## config.mk

```make
export PLATFORM = ihp-sg13g2
export DESIGN_NAME = fetch_unit_flat
export DESIGN_NICKNAME = d
export VERILOG_FILES = /design/src/rtl/core_pkg.sv /design/src/rtl/fetch_unit_if.sv /design/src/rtl/fetch_fifo.sv /design/src/rtl/fetch_unit.sv /design/src/flat_wrapper.sv
export SDC_FILE = /design/constraint.sdc
export NUM_CORES = 1
export LEC_CHECK = 0
export ABC_AREA = 1
export BUFFER_PORTS_ARGS = -buffer_cell sg13g2_buf_2
export CORE_MARGIN = 20
export CORE_UTILIZATION = 50
export CTS_BUF_LIST = sg13g2_buf_16
export DETAILED_ROUTE_END_ITERATION = 7
export HOLD_SLACK_MARGIN = 0.12
export PLACE_DENSITY_LB_ADDON = 0.12
export SLEW_MARGIN = 20
export SYNTH_ARGS = -nofsm -noshare
export SYNTH_HDL_FRONTEND = slang
export SYNTH_SLANG_ARGS = --single-unit
```

## constraint.sdc

```tcl
create_clock -name clk -period 2.4 [get_ports clk]
set_clock_uncertainty 0.15 [all_clocks]
set_input_delay 0.36 -clock clk [delete_from_list [all_inputs] [get_ports clk]]
set_output_delay 0.36 -clock clk [all_outputs]
set_load 0.005 [all_outputs]
```

## src/rtl/core_pkg.sv

```systemverilog
// Types and constants shared by the core front end: fetch FSM states,
// the buffered fetch entry layout and the default reset fetch address.
package core_pkg;

  typedef enum logic [1:0] {
    IDLE = 2'd0,
    REQ  = 2'd1,
    KILL = 2'd2
  } fetch_state_t;

  localparam int CORE_XLEN = 32;

  localparam logic [CORE_XLEN-1:0] DEFAULT_RESET_PC = '0;

  // Buffered instruction tagged with the address it was fetched from.
  typedef struct packed {
    logic [CORE_XLEN-1:0] pc;
    logic [CORE_XLEN-1:0] inst;
  } fetch_entry_t;

endpackage

```

## src/rtl/fetch_unit_if.sv

```systemverilog
// Signal bundle of the fetch unit: instruction cache request/response,
// redirect strobe, decode-side valid/ready port and debug visibility.
interface fetch_unit_if #(
  parameter int DATA_WIDTH = 32,
  parameter int FIFO_DEPTH = 4
) ();
  import core_pkg::*;

  localparam int CW = $clog2(FIFO_DEPTH + 1);

  // Cache side: inst_req/inst_addr hold steady until the single-cycle
  // inst_valid strobe; inst_valid with inst_req low carries no meaning.
  // Decode side: an entry transfers on every edge where out_valid and
  // out_ready are both high; out_inst/out_pc are stable while out_valid
  // waits for out_ready (unless a redirect flushes the buffer).
  logic                  inst_req;
  logic [DATA_WIDTH-1:0] inst_addr;
  logic                  inst_valid;
  logic [DATA_WIDTH-1:0] inst_data;
  logic                  redirect;
  logic [DATA_WIDTH-1:0] redirect_pc;
  logic                  out_valid;
  logic                  out_ready;
  logic [DATA_WIDTH-1:0] out_inst;
  logic [DATA_WIDTH-1:0] out_pc;
  logic [CW-1:0]         fifo_count;
  fetch_state_t          state;

  modport master (
    output inst_req, inst_addr, out_valid, out_inst, out_pc, fifo_count, state,
    input  inst_valid, inst_data, redirect, redirect_pc, out_ready
  );

  modport slave (
    input  inst_req, inst_addr, out_valid, out_inst, out_pc, fifo_count, state,
    output inst_valid, inst_data, redirect, redirect_pc, out_ready
  );

endinterface

```

## src/rtl/fetch_fifo.sv

```systemverilog
// Synchronous FIFO of {pc, inst} fetch entries with flush and occupancy.
// Flush wins over push and pop in the same cycle.
module fetch_fifo #(
  parameter int DATA_WIDTH = 32,
  parameter int FIFO_DEPTH = 4
) (
  input  logic                                 clk,
  input  logic                                 rst,
  input  logic                                 push,
  input  logic                                 pop,
  input  logic                                 flush,
  input  logic [DATA_WIDTH-1:0]                push_pc,
  input  logic [DATA_WIDTH-1:0]                push_inst,
  output logic                                 out_valid,
  output logic [DATA_WIDTH-1:0]                out_pc,
  output logic [DATA_WIDTH-1:0]                out_inst,
  output logic [$clog2(FIFO_DEPTH+1)-1:0]      count
);

  localparam int PW = $clog2(FIFO_DEPTH);
  localparam int CW = $clog2(FIFO_DEPTH + 1);

  typedef struct packed {
    logic [DATA_WIDTH-1:0] pc;
    logic [DATA_WIDTH-1:0] inst;
  } entry_t;

  entry_t        mem [FIFO_DEPTH];
  logic [PW-1:0] wptr;
  logic [PW-1:0] rptr;
  logic          do_push;
  logic          do_pop;

  // A full FIFO still accepts a push when a pop frees the head slot.
  assign do_pop  = pop && !flush && (count != '0);
  assign do_push = push && !flush && ((count != CW'(FIFO_DEPTH)) || do_pop);

  always_ff @(posedge clk or negedge rst) begin
    if (!rst) begin
      wptr  <= '0;
      rptr  <= '0;
      count <= '0;
      for (int i = 0; i < FIFO_DEPTH; i++) begin
        mem[i] <= '0;
      end
    end else if (flush) begin
      wptr  <= '0;
      rptr  <= '0;
      count <= '0;
    end else begin
      if (do_push) begin
        mem[wptr] <= '{pc: push_pc, inst: push_inst};
        wptr      <= wptr + PW'(1);
      end
      if (do_pop) begin
        rptr <= rptr + PW'(1);
      end
      count <= count + CW'(do_push) - CW'(do_pop);
    end
  end

  assign out_valid = (count != '0);
  assign out_pc    = mem[rptr].pc;
  assign out_inst  = mem[rptr].inst;

endmodule

```

## src/rtl/fetch_unit.sv

```systemverilog
// Instruction fetch unit: sequential PC generation, single outstanding
// cache request, buffered {pc, inst} delivery to decode and redirect flush.
module fetch_unit
  import core_pkg::*;
#(
  parameter int                    DATA_WIDTH      = 32,
  parameter int                    BYTE_DATA_WIDTH = 4,
  parameter int                    FIFO_DEPTH      = 4,
  parameter logic [DATA_WIDTH-1:0] RESET_PC        = DATA_WIDTH'(DEFAULT_RESET_PC)
) (
  input  logic         clk,
  input  logic         rst,
  fetch_unit_if.master bus
);

  localparam int CW = $clog2(FIFO_DEPTH + 1);

  fetch_state_t          state_q, state_d;
  logic [DATA_WIDTH-1:0] pc_q, pc_d;
  logic [DATA_WIDTH-1:0] addr_q, addr_d;
  logic [DATA_WIDTH-1:0] pc_step;
  logic                  push;
  logic                  pop;
  logic [CW:0]           occ_next;
  logic                  space;

  assign push    = (state_q == REQ) && bus.inst_valid && !bus.redirect;
  assign pop     = bus.out_valid && bus.out_ready && !bus.redirect;
  assign pc_step = pc_q + DATA_WIDTH'(BYTE_DATA_WIDTH);

  // Occupancy after this edge; a request is only issued when the slot its
  // response will need is guaranteed to be free.
  always_comb begin
    occ_next = '0;
    if (!bus.redirect) begin
      occ_next = {1'b0, bus.fifo_count} + (CW+1)'(push) - (CW+1)'(pop);
    end
  end

  assign space = occ_next < (CW+1)'(FIFO_DEPTH);

  always_comb begin
    state_d = state_q;
    pc_d    = pc_q;
    addr_d  = addr_q;
    case (state_q)
      IDLE: begin
        if (bus.redirect) begin
          pc_d = bus.redirect_pc;
          if (space) begin
            state_d = REQ;
            addr_d  = bus.redirect_pc;
          end
        end else if (space) begin
          state_d = REQ;
          addr_d  = pc_q;
        end
      end
      REQ: begin
        if (bus.redirect && bus.inst_valid) begin
          pc_d   = bus.redirect_pc;
          addr_d = bus.redirect_pc;
        end else if (bus.redirect) begin
          // The old request is still owed a response; wait for it in KILL.
          pc_d    = bus.redirect_pc;
          state_d = KILL;
        end else if (bus.inst_valid) begin
          pc_d = pc_step;
          if (space) begin
            addr_d = pc_step;
          end else begin
            state_d = IDLE;
          end
        end
      end
      KILL: begin
        if (bus.redirect) begin
          pc_d = bus.redirect_pc;
          if (bus.inst_valid) begin
            state_d = REQ;
            addr_d  = bus.redirect_pc;
          end
        end else if (bus.inst_valid) begin
          state_d = REQ;
          addr_d  = pc_q;
        end
      end
      default: begin
        state_d = IDLE;
      end
    endcase
  end

  always_ff @(posedge clk or negedge rst) begin
    if (!rst) begin
      state_q <= IDLE;
      pc_q    <= RESET_PC;
      addr_q  <= RESET_PC;
    end else begin
      state_q <= state_d;
      pc_q    <= pc_d;
      addr_q  <= addr_d;
    end
  end

  assign bus.inst_req  = (state_q != IDLE);
  assign bus.inst_addr = addr_q;
  assign bus.state     = state_q;

  fetch_fifo #(
    .DATA_WIDTH (DATA_WIDTH),
    .FIFO_DEPTH (FIFO_DEPTH)
  ) u_fifo (
    .clk       (clk),
    .rst       (rst),
    .push      (push),
    .pop       (pop),
    .flush     (bus.redirect),
    .push_pc   (addr_q),
    .push_inst (bus.inst_data),
    .out_valid (bus.out_valid),
    .out_pc    (bus.out_pc),
    .out_inst  (bus.out_inst),
    .count     (bus.fifo_count)
  );

endmodule

```

## src/flat_wrapper.sv

```systemverilog
// flat-port wrapper written by rule: the top's interface ports become plain ports
module fetch_unit_flat import core_pkg::*;
#(
  parameter int                    DATA_WIDTH      = 32,
  parameter int                    BYTE_DATA_WIDTH = 4,
  parameter int                    FIFO_DEPTH      = 4,
  parameter logic [DATA_WIDTH-1:0] RESET_PC        = DATA_WIDTH'(DEFAULT_RESET_PC)
)
  (clk, rst, bus_inst_req, bus_inst_addr, bus_out_valid, bus_out_inst, bus_out_pc, bus_fifo_count, bus_state, bus_inst_valid, bus_inst_data, bus_redirect, bus_redirect_pc, bus_out_ready);
  fetch_unit_if #(.DATA_WIDTH(DATA_WIDTH), .FIFO_DEPTH(FIFO_DEPTH)) bus_i ();
  input  logic clk;
  input  logic rst;
  output wire logic [$bits(bus_i.inst_req)-1:0] bus_inst_req;
  output wire logic [$bits(bus_i.inst_addr)-1:0] bus_inst_addr;
  output wire logic [$bits(bus_i.out_valid)-1:0] bus_out_valid;
  output wire logic [$bits(bus_i.out_inst)-1:0] bus_out_inst;
  output wire logic [$bits(bus_i.out_pc)-1:0] bus_out_pc;
  output wire logic [$bits(bus_i.fifo_count)-1:0] bus_fifo_count;
  output wire logic [$bits(bus_i.state)-1:0] bus_state;
  input wire logic [$bits(bus_i.inst_valid)-1:0] bus_inst_valid;
  input wire logic [$bits(bus_i.inst_data)-1:0] bus_inst_data;
  input wire logic [$bits(bus_i.redirect)-1:0] bus_redirect;
  input wire logic [$bits(bus_i.redirect_pc)-1:0] bus_redirect_pc;
  input wire logic [$bits(bus_i.out_ready)-1:0] bus_out_ready;
  assign bus_inst_req = bus_i.inst_req;
  assign bus_inst_addr = bus_i.inst_addr;
  assign bus_out_valid = bus_i.out_valid;
  assign bus_out_inst = bus_i.out_inst;
  assign bus_out_pc = bus_i.out_pc;
  assign bus_fifo_count = bus_i.fifo_count;
  assign bus_state = bus_i.state;
  assign bus_i.inst_valid = bus_inst_valid;
  assign bus_i.inst_data = bus_inst_data;
  assign bus_i.redirect = bus_redirect;
  assign bus_i.redirect_pc = bus_redirect_pc;
  assign bus_i.out_ready = bus_out_ready;
  fetch_unit #(.DATA_WIDTH(DATA_WIDTH), .BYTE_DATA_WIDTH(BYTE_DATA_WIDTH), .FIFO_DEPTH(FIFO_DEPTH), .RESET_PC(RESET_PC)) u_core (.clk(clk), .rst(rst), .bus(bus_i));
endmodule
```

Word-level counts from Yosys, hierarchy flattened. Cells that the tools add are included.

Flip-flop bits (word level): 329. Input bits: 69. Word-level logic and storage cells: 100.

Reductions and logical operators: 24. Add/sub/neg operators: 7. Bitwise logic cells: 3. Multiplexer cells: 35. Order comparisons: 4. Equality and inequality tests: 13.

Operator list (count): $mux W32 (14); $bwmux W256 (1); $mux W64 (3); $bmux W64 S2 (1); $demux W64 S2 (1); $pmux W32 S3 (1); $pmux W32 S2 (1); $add A32 B3 Y32 const B (1); $mux W2 (10); $ne A3 B3 Y1 const B (5); $logic_and A1 B1 Y1 (10); $reduce_bool A2 Y1 (4); $ge A3 B3 Y1 const B (2); $not A2 Y3 (2); $pmux W2 S3 (1); $reduce_and A6 Y1 (1); $reduce_bool A3 Y1 (2); $reduce_and A5 Y1 (1); $add A2 B1 Y2 const B (2); $add A3 B1 Y4 (1); $lt A4 B3 Y1 const B (1); $mux W4 (1); $ne A2 B1 Y1 const B (2); $ne A2 B2 Y1 const B (2); other kinds (16) (16).

Logic depth before layout (Yosys ltp). Gate-level depths: netlist of the first run.

Depth after elaboration: 12. Depth in mapped cells: 21. Gate-level depth less buffers: 18.

Cells and area by module. From an unflattened synthesis of the first run, not the netlist that was laid out.

Cells, all modules: 1801. Area total of the unflattened synthesis: 28769.2 um^2.

By module, submodules not included: fetch_fifo (area an instance 21670.6 um^2, times used 1, sequential area each 12884.1 um^2, cells an instance 1308); fetch_unit (area an instance 7098.7 um^2, times used 1, sequential area each 3233.3 um^2, cells an instance 493).

Worst setup path before layout of the first run. No wires, ideal clock.

Kind: register to register. Start point: reg u_core.pc_q[2]. End point: reg u_core.pc_q[30]. Slack: -0.125 ns. Data required time: 2.132 ns. Arrival time: 2.257 ns. Cell stages (with the launch flop): 19. Path through: dfrbpq_1 > buf_8 > nand2_2 > nor3_2 > nand4_1 > buf_4 > nor3_2 > nand4_1 > nor3_2 > nand4_1 > nor3_2 > nand4_1 > nor3_2 > buf_8 > nand3_1 > nand2_1 > nand3_1 > nand2b_2 > nand2_2.

Cells in the longest elaborated chain, start to end: 5.

Ends and longest elaborated chain: from (decl) (RTL line fetch_unit.sv:19) `logic [DATA_WIDTH-1:0] pc_q, pc_d;`; from (signal assigned) (RTL line fetch_unit.sv:101) `pc_q <= pc_d;`; $add A32 B3 Y32 (RTL line fetch_unit.sv:29) `assign pc_step = pc_q + DATA_WIDTH'(BYTE_DATA_WIDTH);`; $mux W32 (RTL line fetch_unit.sv:67) `end else if (bus.inst_valid) begin`; $mux W32 (RTL line fetch_unit.sv:63) `end else if (bus.redirect) begin`; $mux W32 (RTL line fetch_unit.sv:60) `if (bus.redirect && bus.inst_valid) begin`; $pmux W32 S2 (RTL line fetch_unit.sv:46) `case (state_q)`.

No other way between the ends. The select of a mux whose other input is x is not followed. A chain may end at the register's enable or synchronous reset.

Final worst setup path of the first run.
Start point: reg u_core.pc_q[3]. End point: reg u_core.addr_q[31] (netlist: u_core.bus.inst_addr[31]).

Cells in the longest elaborated chain, start to end: 6.

Ends and longest elaborated chain: $add A32 B3 Y32 (RTL line fetch_unit.sv:29); $mux W32 (RTL line fetch_unit.sv:69) `if (space) begin`; $mux W32 (RTL line fetch_unit.sv:67); $mux W32 (RTL line fetch_unit.sv:63); $mux W32 (RTL line fetch_unit.sv:60); $pmux W32 S3 (RTL line fetch_unit.sv:46); to (signal assigned) (RTL line fetch_unit.sv:102) `addr_q <= addr_d;`; to (decl) (RTL line fetch_unit.sv:20) `logic [DATA_WIDTH-1:0] addr_q, addr_d;`.

No other way between the ends. The select of a mux whose other input is x is not followed.

==> impl_metrics.csv, run 1 <==
group,metric,value,unit
cells_and_area,drive_above_1_share,13.06,%
sta,relSlewSlack,82.84,%
sta,fanout_violations,0,
critical_path,worstPathMaxFanout,4,
cells_and_area,antenna_cells,0,
cells_and_area,nets,2230,
cells_and_area,fin_cells,2167,
logic_synthesis,yosys_warnings,1,
critical_path,critPathCaptureType,"flip-flop",
critical_path,r2r_slack,-0.03,ns
die,die_h,277.2,µm
flow_run,drv_cap,0,
clock_tree,tritoncts,"done",
route,wl_metal4,1633,µm
logic_synthesis,synthMuxAreaShare,0,%
cells_and_area,final_common_cell,"dfrbpq_1",
placed_design,dpl.cell_count,2098,
logic_synthesis,ys_seq_area_share,57.32,%
die,initial_utilization,50.71,%
sta,setup_violations,1,
hold_path,hold_path_end,"u_core.u_fifo.mem[159]",
critical_path,r2r_cells,16,
sta,postLayoutSetupSlackWorst,-0.03211,ns
sta,finalCritPeriodShare,101.3,%
clock_tree,clk_latency,0.27,ns
cells_and_area,final_util,60.74,%
route,viasPerCell,6.390,
power,p_per_area,629.6,nW/µm²
placed_design,hpwl,46950,µm
power,peakVddDrop,6.894,mV
sta,worstMarginPinSlew,0.4303,ns
die,dieWidth,277.2,µm
sta,max_freq,411.2,MHz
die,die_area,76820,µm²
hold_path,worstHoldStart,"u_core.u_fifo.mem[159]",
global_route,grt_pass1_wl,94430,µm
die,coreArea,55460,µm²
global_route,antenna_found_initial,0,
route,wire_per_inst,27.94,µm
global_route,track_usage,10.16,%
route,drt_iter0_drc,670,
clock_tree,cts_buffer_depth,3,
die,taps,0,
global_route,grt_pass1_vias,14070,
route,wl_metal3,27940,µm
placed_design,place_congestion,0.5253,
logic_synthesis,synthSimpleGateAreaFrac,14.91,%
critical_path,rr_startpoint,"u_core.pc_q[3]",
die,rows,62,
clock_tree,clock-root-buffer,"buf_16",
sta,slew_viol_final,0,
clock_tree,clkTransAtPathRegs,0.03,ns
logic_synthesis,syn_avg_cell_area,15.89,µm²
route,drcViolationCount,0,
critical_path,crit_type,"flip-flop to flip-flop",
route,ant_nets,0,
logic_synthesis,syn_area,28120,µm²
logic_synthesis,yosysUniqueCellTypes,26,
logic_synthesis,synth_nets,1839,
status,outcome,"complete, but fails checks",
logic_synthesis,netlist_instances,1770,
hold_path,min_path_cells,2,
logic_synthesis,synth_comb_area_leader,"compound AO/OA/AOI/OAI gates",
power,p_leak,1563,nW
critical_path,cp.required,2.39,ns
sta,finalHoldViolCount,0,
logic_synthesis,synth_seq_cells,329,
placed_design,io_buffer_count,171,
clock_tree,cts_buffers,51,
critical_path,cp-start-kind,"flip-flop",
route,routed_wl,60550,µm
route,first_pass_iters,7,
sta,rsz0062_at_grt,"yes",
clock_tree,ctsHtreeMaxLevel,3,
sta,holdWs,0.1371,ns
die,io_pins,172,
status,violations,"negative setup slack",
logic_synthesis,synth-compound-area-share,20.75,%
cells_and_area,syn_to_final_growth,19.78,%
cells_and_area,mostFrequentLayoutCells,"dfrbpq_1 (327), nand2_1 (315), a21oi_1 (302)",
route,wl_metal2,30980,µm
route,vias,13847,
logic_synthesis,synthXorXnorAreaFrac,0.9291,%
critical_path,timing.rr.end,"u_core.bus.inst_addr[31]",
clock_tree,cts.sinks,329,
hold_path,hold_path.class,"flip-flop to flip-flop",
sta,min_period,2.432,ns
placed_design,pre_cts_slack,-0.008465,ns
power,power,0.02121,W
critical_path,cp_data_arrival_time,2.43,ns
global_route,grt-ovfl-total,0,
global_route,grt_max_degree,9,
-- timing repair --
item | 4_1_cts | 5_1_grt
gates resized for setup | 0 | 15
cloned | 0 | 0
hold buffers | 1 | 0
hold endpoints to repair | 1 | 0
pin swaps | 1 | 9
setup buffers | 3 | 7
endpoints found under the setup margin | 4 | 39
-- layout make-up --
| cell class | instances | area [µm²] |
|---|---|---|
| Multi-Input combinational cell | 1181 | 10320 |
| Inverter | 124 | 682.2 |
| Clock inverter | 1 | 5.443 |
| Sequential cell | 329 | 16120 |
| Clock buffer | 58 | 2631 |
| Fill cell | 2939 | 21770 |
| Timing Repair Buffer | 474 | 3928 |
-- state kept, by name, indices dropped and copies added (netlist names) --
name,flops
u_core.u_fifo.rptr,2
u_core.pc_q,32
u_core.u_fifo.wptr,2
u_core.u_fifo.mem,256
u_core.u_fifo.count,3
u_core.bus.inst_addr,32
u_core.bus.state,2
-- per-layer routing --
layer	global-route usage [%]	vias to the layer above	share of wire, %
Metal1	-	7033	-
Metal2	24.40	6526	51
Metal3	16.82	288	46
Metal4	0.1960	0	2.7
Metal5	0	-	0
-- synthesized netlist by cell type --
| library cell | instances | share of area [%] |
|---|---|---|
| dfrbpq_1 | 329 | 57 |
| a221oi_1 | 19 | 0.98 |
| nor2_1 | 165 | 4.3 |
| nor2b_1 | 8 | 0.26 |
| nand2_1 | 319 | 8.2 |
| inv_2 | 1 | 0.026 |
| and3_1 | 5 | 0.23 |
| nand2_2 | 3 | 0.12 |
| nand3_1 | 17 | 0.55 |
| inv_1 | 123 | 2.4 |
| buf_8 | 2 | 0.17 |
| nor3_1 | 4 | 0.13 |
| o21ai_1 | 198 | 6.4 |
| buf_1 | 131 | 3.4 |
| nor3_2 | 5 | 0.29 |
| xor2_1 | 2 | 0.10 |
| buf_4 | 2 | 0.10 |
| nand2b_1 | 13 | 0.42 |
| a22oi_1 | 92 | 3.5 |
| nand2b_2 | 2 | 0.10 |
| and2_1 | 3 | 0.097 |
| buf_2 | 1 | 0.032 |
| a21oi_1 | 302 | 9.7 |
| xnor2_1 | 16 | 0.83 |
| nand4_1 | 6 | 0.23 |
| a21o_1 | 2 | 0.090 |
-- metrics by stage --
| step | instance area [µm²] | setup TNS [ns] |
|---|---|---|
| 6_report | 33690 | -0.03211 |
| 5_1_grt | 33690 | -1.509 |
| 4_1_cts | 33590 | 0 |
| 3_5_place_dp | 30910 | -0.01147 |
| 3_3_place_gp | 30900 | 0 |
| 2_1_floorplan | 28120 | -0.9708 |
-- worst max-delay path by stage --
stage / startpoint / endpoint / slack [ns] / cells past startpoint
finish: u_core.pc_q[3] / u_core.bus.inst_addr[31] / -0.03 / 16
detailed placement: u_core.pc_q[4] / u_core.bus.inst_addr[30] / -0.008 / 15
global placement: u_core.pc_q[3] / u_core.bus.inst_addr[30] / 0.07 / 15
CTS: u_core.pc_q[4] / u_core.bus.inst_addr[31] / 0.02 / 16
global route: u_core.pc_q[3] / u_core.bus.inst_addr[31] / -0.17 / 16
floorplan: u_core.pc_q[2] / u_core.pc_q[30] / -0.13 / 18
-- power breakdown --
group | internal, W | total (W) | switching [W]
Clock | 0.00351 | 0.00519 | 0.00168
Combinational | 0.00211 | 0.00524 | 0.00313
Sequential | 0.0100 | 0.0108 | 0.000740
Total | 0.0157 | 0.0212 | 0.00555
-- logic make-up (layout without fill, tap and decap cells) --
logic type      count (synthesis)  after routing
compound gates                613            613
simple gates                  550            550
flops                         329            329
buf+inv                       260            657
xor+xnor                       18             18
-- worst max-delay path, stage by stage, from the launching register on --
cell	delay, ns
dfrbpq_2	0.20
nand2_2	0.08
nor3_2	0.09
nand4_1	0.17
nor3_2	0.15
nand4_1	0.11
buf_2	0.12
nor3_2	0.08
nand4_1	0.19
nor3_2	0.14
nand4_1	0.16
nor3_2	0.16
buf_2	0.13
nand4_1	0.17
nand2_1	0.09
nand2_1	0.06
a21oi_1	0.06
Power figures use the tool's default switching activity.
==> run 2, diff against run 1 <==
- BUFFER_PORTS_ARGS: -buffer_cell sg13g2_buf_2 -> -buffer_cell sg13g2_buf_4
==> impl_metrics.csv, run 2 (synthesized netlist as in run 1, its figures left out) <==
group,metric,value,unit
cells_and_area,final_common_cell,"dfrbpq_1",
clock_tree,clkTransAtPathRegs,0.02,ns
clock_tree,cts_buffers,51,
critical_path,worstPathMaxFanout,6,
cells_and_area,fin_cells,2167,
clock_tree,clk_latency,0.27,ns
global_route,grt_pass1_wl,95230,µm
clock_tree,cts_buffer_depth,3,
critical_path,timing.rr.end,"u_core.bus.inst_addr[30]",
route,ant_nets,0,
sta,rsz0062_at_grt,"yes",
power,p_per_area,630.2,nW/µm²
die,die_area,76820,µm²
placed_design,io_buffer_count,171,
die,coreArea,55460,µm²
die,io_pins,172,
global_route,antenna_found_initial,0,
critical_path,critPathCaptureType,"flip-flop",
sta,fanout_violations,0,
cells_and_area,antenna_cells,0,
critical_path,rr_startpoint,"u_core.pc_q[2]",
cells_and_area,largest_register_ff_count,256,
critical_path,endpoint,"u_core.bus.inst_addr[30]",
die,dieWidth,277.2,µm
route,wire_per_inst,28.15,µm
global_route,grt_max_degree,9,
sta,finalHoldViolCount,0,
sta,max_freq,423.2,MHz
flow_run,drv_cap,0,
sta,slew_viol_final,0,
clock_tree,clock-root-buffer,"buf_16",
clock_tree,ctsHtreeMaxLevel,3,
die,initial_utilization,50.71,%
clock_tree,tritoncts,"done",
route,drt_iter0_drc,836,
placed_design,hpwl,46940,µm
route,vias,13918,
cells_and_area,drive_above_1_share,13.20,%
clock_tree,cts.sinks,329,
global_route,track_usage,10.25,%
global_route,grt_pass1_vias,14088,
sta,setup_violations,0,
cells_and_area,syn_to_final_growth,23.05,%
sta,holdWs,0.1363,ns
placed_design,pre_cts_slack,-0.05677,ns
route,routed_wl,61010,µm
critical_path,crit_type,"flip-flop to flip-flop",
placed_design,place_congestion,0.5273,
power,p_leak,1535,nW
cells_and_area,mostFrequentLayoutCells,"dfrbpq_1 (324), nand2_1 (316), a21oi_1 (300)",
critical_path,cp-start-kind,"flip-flop",
die,rows,62,
hold_path,hold_path.class,"flip-flop to flip-flop",
route,viasPerCell,6.423,
die,taps,0,
critical_path,r2r_slack,0.04,ns
die,die_h,277.2,µm
sta,postLayoutSetupSlackWorst,0.03703,ns
route,drcViolationCount,0,
sta,finalCritPeriodShare,98.46,%
sta,min_period,2.363,ns
sta,relSlewSlack,83.83,%
placed_design,dpl.cell_count,2094,
cells_and_area,nets,2230,
critical_path,cp-startpoint,"u_core.pc_q[2]",
sta,worstMarginPinSlew,0.4054,ns
global_route,grt-ovfl-total,0,
status,outcome,"finished, final reports clean",
critical_path,r2r_cells,15,
critical_path,cp.required,2.39,ns
critical_path,cp_data_arrival_time,2.35,ns
route,first_pass_iters,5,
cells_and_area,max_flop_register,"u_core.u_fifo.mem",
power,peakVddDrop,7.614,mV
## run 2: cell count changes in the layout (fill, tap and decap cells not counted), moves of 3 or more
cell,delta
buf_8,-4
buf_4,+174
buf_2,-170
dfrbpq_2,+3
dfrbpq_1,-3
## run 2: where the power goes
group / switching (W) / internal (W)
sequential: 0.000753 / 0.0100
combinational: 0.00321 / 0.00261
clock: 0.00168 / 0.00351
total: 0.00564 / 0.0162
## run 2: routing by layer
metal	global-route usage (%)	part of all wire (%)	wire length, µm	up-vias
Metal5	0	0.030	18	-
Metal4	0.1120	3.2	1932	4
Metal3	16.97	46	28110	323
Metal2	24.71	51	30950	6569
Metal1	-	-	-	7022
## run 2: timing repair
item	in CTS	in global routing
pin swaps	0	6
resized for setup	1	19
setup buffers	0	11
hold endpoints to repair	4	0
endpoints found under the setup margin	1	38
hold buffers	3	0
cloned	0	0
## run 2: worst min-delay path by stage
| stage | start | endpoint | slack, ns | cells past startpoint |
|---|---|---|---|---|
| after floorplan | u_core.u_fifo.mem[0] | u_core.u_fifo.mem[0] | 0.12 | 2 |
| after global placement | u_core.u_fifo.mem[164] | u_core.u_fifo.mem[164] | 0.13 | 2 |
| after detailed placement | u_core.u_fifo.mem[136] | u_core.u_fifo.mem[136] | 0.13 | 2 |
| after CTS | bus_redirect | u_core.bus.state[1] | 0.13 | 3 |
| after global routing | bus_redirect_pc[1] | u_core.pc_q[1] | 0.12 | 3 |
| final | u_core.u_fifo.mem[150] | u_core.u_fifo.mem[150] | 0.14 | 2 |
## run 2: worst max-delay path: stages (launching register included)
cell and delay, ns:
dfrbpq_2 0.19, nand2_2 0.07, nor3_2 0.09, nand4_1 0.19, nor3_2 0.12, nand4_1 0.19
nor3_2 0.13, nand4_1 0.18, nor3_2 0.12, nand4_1 0.15, nor3_2 0.20, buf_2 0.14
nand4_1 0.12, nand2_1 0.07, nand2_1 0.05, a21oi_1 0.07
## run 2: per-stage QoR
stage	TNS, ns	util (%)	cell area (µm²)	total power, W
floorplan	-0.9708	-	28120	0.01357
global placement	0	57.30	31780	0.01646
detailed placement	-0.2123	57.30	31780	0.01661
CTS	0	62.14	34460	0.02184
global route	-1.658	62.40	34610	0.02286
finish	0	62.40	34610	0.02181
## run 2: layout make-up
type	count	area [µm²]
Sequential cell	329	16130
Multi-Input combinational cell	1181	10330
Fill cell	2833	20850
Clock buffer	58	2631
Timing Repair Buffer	474	4835
Clock inverter	1	5.443
Inverter	124	680.4
==> run 3, diff against run 2 <==
- CORE_ASPECT_RATIO: default -> 1.25
- PLACE_DENSITY: default -> 0.74
- PLACE_DENSITY_LB_ADDON: 0.12 -> default
- SYNTH_HIERARCHICAL: default -> 1
==> impl_metrics.csv, run 3 <==
group,metric,value,unit
status,outcome,"finished, final reports clean",
power,switchingPower,0.004495,W
critical_path,r2r_slack,0.02,ns
logic_synthesis,synthTopCellsByCount,"nand2_1 (392), dfrbpq_1 (329), o21ai_1 (259), a21oi_1 (232), inv_1 (141)",
cells_and_area,mostFrequentLayoutCells,"nand2_1 (390), dfrbpq_1 (329), o21ai_1 (259)",
critical_path,crit_type,"flip-flop to flip-flop",
critical_path,cp.required,2.40,ns
global_route,grt_max_degree,9,
logic_synthesis,syn_area,28770,µm²
critical_path,rr_startpoint,"u_core/pc_q[2]",
placed_design,io_buffer_count,171,
power,power.share.clock,26.7,%
global_route,grt_pass1_vias,14169,
critical_path,cp_data_arrival_time,2.37,ns
sta,fanout_violations,0,
critical_path,worstPathMaxFanout,5,
placed_design,hpwl,46080,µm
sta,setup_violations,0,
sta,relSlewSlack,84.25,%
placed_design,place_congestion,0.5306,
critical_path,critPathCaptureType,"flip-flop",
global_route,grt_pass1_wl,93660,µm
hold_path,min_path_cells,2,
die,taps,0,
cells_and_area,max_flop_register,"u_core/u_fifo/mem",
logic_synthesis,ys_seq_area_share,56.02,%
route,wl_metal2,30620,µm
cells_and_area,drive_above_1_share,13.56,%
power,p_per_area,556.5,nW/µm²
die,coreArea,56650,µm²
cells_and_area,final_common_cell,"nand2_1",
route,ant_nets,0,
power,peakVddDrop,11.95,mV
power,p_sw_share,23.11,%
clock_tree,clock-root-buffer,"buf_16",
sta,slew_viol_final,0,
die,initial_utilization,50.79,%
power,intPower,0.01496,W
logic_synthesis,netlist_instances,1801,
route,drt_iter0_drc,835,
die,die_h,308.2,µm
critical_path,timing.rr.end,"u_core/bus.inst_addr[10]",
logic_synthesis,synth_top_area_share,56.02,%
die,rows,70,
clock_tree,cts_buffer_depth,3,
logic_synthesis,yosys_warnings,5,
critical_path,crit_path_frequent_cell,"buf_1",
logic_synthesis,synthFlopType,"dfrbpq_1",
die,die_area,78460,µm²
power,p_leak,1605,nW
route,first_pass_iters,4,
cells_and_area,syn_to_final_growth,21.48,%
route,wl_metal4,2181,µm
critical_path,cp-start-kind,"flip-flop",
logic_synthesis,synth_area_leaders,"dfrbpq_1 (56%), nand2_1 (9.9%), o21ai_1 (8.2%)",
route,vias,14251,
flow_run,drv_cap,0,
route,wl_metal3,27410,µm
critical_path,cpLargestDelayFamily,"buffers and inverters",
sta,finalHoldViolCount,0,
logic_synthesis,synth_top_cell_by_area,"dfrbpq_1",
clock_tree,cts.sinks,329,
die,io_pins,172,
logic_synthesis,yosysMostFrequentCell,"nand2_1",
global_route,antenna_found_initial,0,
clock_tree,tritoncts,"done",
clock_tree,ctsHtreeMaxLevel,3,
die,dieWidth,254.6,µm
sta,worstMarginPinSlew,0.3950,ns
cells_and_area,fin_cells,2197,
global_route,track_usage,9.866,%
route,routed_wl,60230,µm
critical_path,crit_path_cell_trace,"nand2_2 -> nor3_2 -> nand4_1 -> nor3_2 -> buf_1 -> buf_1 -> buf_1 -> buf_1 -> buf_1 -> buf_1 -> buf_1 -> buf_1 -> buf_1 -> buf_1 -> buf_1 -> buf_1 -> buf_1 -> nand2b_1 -> o21ai_1 -> mux2_1",
cells_and_area,largest_register_ff_count,256,
clock_tree,clk_latency,0.27,ns
critical_path,cpPeakStageDelay,0.23,ns
cells_and_area,nets,2260,
sta,max_freq,420.8,MHz
cells_and_area,final_util,61.70,%
global_route,grt-ovfl-total,0,
logic_synthesis,synth_seq_cells,329,
logic_synthesis,yosysUniqueCellTypes,30,
power,power,0.01945,W
cells_and_area,antenna_cells,0,
placed_design,dpl.cell_count,2118,
clock_tree,clkTransAtPathRegs,0.03,ns
hold_path,worstHoldStart,"u_core/u_fifo/mem[186]",
critical_path,r2r_cells,20,
critical_path,slowest_stage,"dfrbpq_1",
hold_path,hold_path.class,"flip-flop to flip-flop",
power,combPwrFrac,20.3,%
logic_synthesis,syn_avg_cell_area,15.98,µm²
sta,finalCritPeriodShare,99.02,%
route,viasPerCell,6.487,
sta,setup_tns,0,ns
route,wire_per_inst,27.41,µm
logic_synthesis,synth_nets,1870,
power,seq_power_share,53.0,%
critical_path,crit_buf_inv,13,
hold_path,hold_path_end,"u_core/u_fifo/mem[186]",
clock_tree,cts_buffers,51,
sta,min_period,2.376,ns
route,drcViolationCount,0,
run 3: cell types whose count changed after synthesis, moves of 4 or more:
cell	change
buf_2	+37
buf_8	+15
a21oi_1	-70
nor2_1	-69
inv_1	+18
buf_1	-62
buf_4	+8
mux2_1	+6
o21ai_1	+61
and3_1	-4
nand2_1	+73
run 3: worst max path at each step:
stage | startpoint | endpoint | slack (ns) | cells past startpoint
4_1_cts | u_core/bus.state[0] | u_core/bus.inst_addr[25] | 0.01 | 17
2_1_floorplan | bus_redirect | u_core/bus.inst_addr[6] | 0.25 | 15
6_report | u_core/pc_q[2] | u_core/bus.inst_addr[10] | 0.02 | 20
3_3_place_gp | u_core/bus.state[0] | u_core/bus.inst_addr[22] | 0.18 | 17
5_1_grt | u_core/pc_q[2] | u_core/bus.inst_addr[10] | -0.11 | 20
3_5_place_dp | u_core/bus.state[0] | u_core/bus.inst_addr[25] | 0.04 | 17
run 3: kinds of logic (layout without fill, tap and decap cells):
logic type / count (synthesis) / in the layout / share of synthesized area (%)
AOI/OAI and AO/OA: 609 / 609 / 20.23
xor gates and xnor gates: 21 / 21 / 1.060
buffers and inverters: 280 / 676 / 7.644
and+or+nand+nor: 556 / 556 / 14.67
DFF: 329 / 329 / 56.02
muxes: 6 / 6 / 0.3784
run 3: timing repair:
item                                    CTS  global route
hold endpoints to repair                  2             0
resized for setup                         0             6
hold buffers                              2             0
endpoints found under the setup margin    0            30
setup buffers                             0            18
run 3: per-layer routing:
layer,vias up,GRT usage [%],part of all wire (%)
Metal1,7109,-,-
Metal2,6763,24.36,51
Metal3,375,15.84,46
Metal4,4,0.2062,3.6
Metal5,-,0,0.022
run 3: power groups by stage:
| stage | Clock (W) | Sequential (W) | Combinational, W |
|---|---|---|---|
| finish | 0.00519 | 0.0103 | 0.00395 |
| global route | 0.00540 | 0.0104 | 0.00438 |
| CTS | 0.00522 | 0.0103 | 0.00394 |
| detailed placement | 0 | 0.0104 | 0.00391 |
| global placement | 0 | 0.0103 | 0.00381 |
| floorplan | 0 | 0.0101 | 0.00211 |
run 3: layout make-up:
type,instances,area [µm²]
clock buffers,58,2631
flip-flops and latches,329,16120
fillers,2862,21690
repair buffers,471,4919
inverters,146,809.2
multi-input cells,1192,10470
clock inverters,1,5.443
run 3: worst reg2reg max path: stages (launching register included):
cell and delay (ns):
dfrbpq_1 0.23, nand2_2 0.10, nor3_2 0.15, nand4_1 0.19, nor3_2 0.18, buf_1 0.11, buf_1 0.08, buf_1 0.07
buf_1 0.07, buf_1 0.07, buf_1 0.08, buf_1 0.08, buf_1 0.06, buf_1 0.06, buf_1 0.07, buf_1 0.07
buf_1 0.07, buf_1 0.07, nand2b_1 0.09, o21ai_1 0.09, mux2_1 0.13
run 3: through the flow:
stage	setup WS, ns	hold slack, ns	area [µm²]
6_report	0.02357	0.1371	34950
2_1_floorplan	0.2534	0.1176	28770
5_1_grt	-0.1123	0.1329	34950
3_5_place_dp	0.03529	0.1309	32120
3_3_place_gp	0.1758	0.1273	32120
4_1_cts	0.01374	0.1257	34790
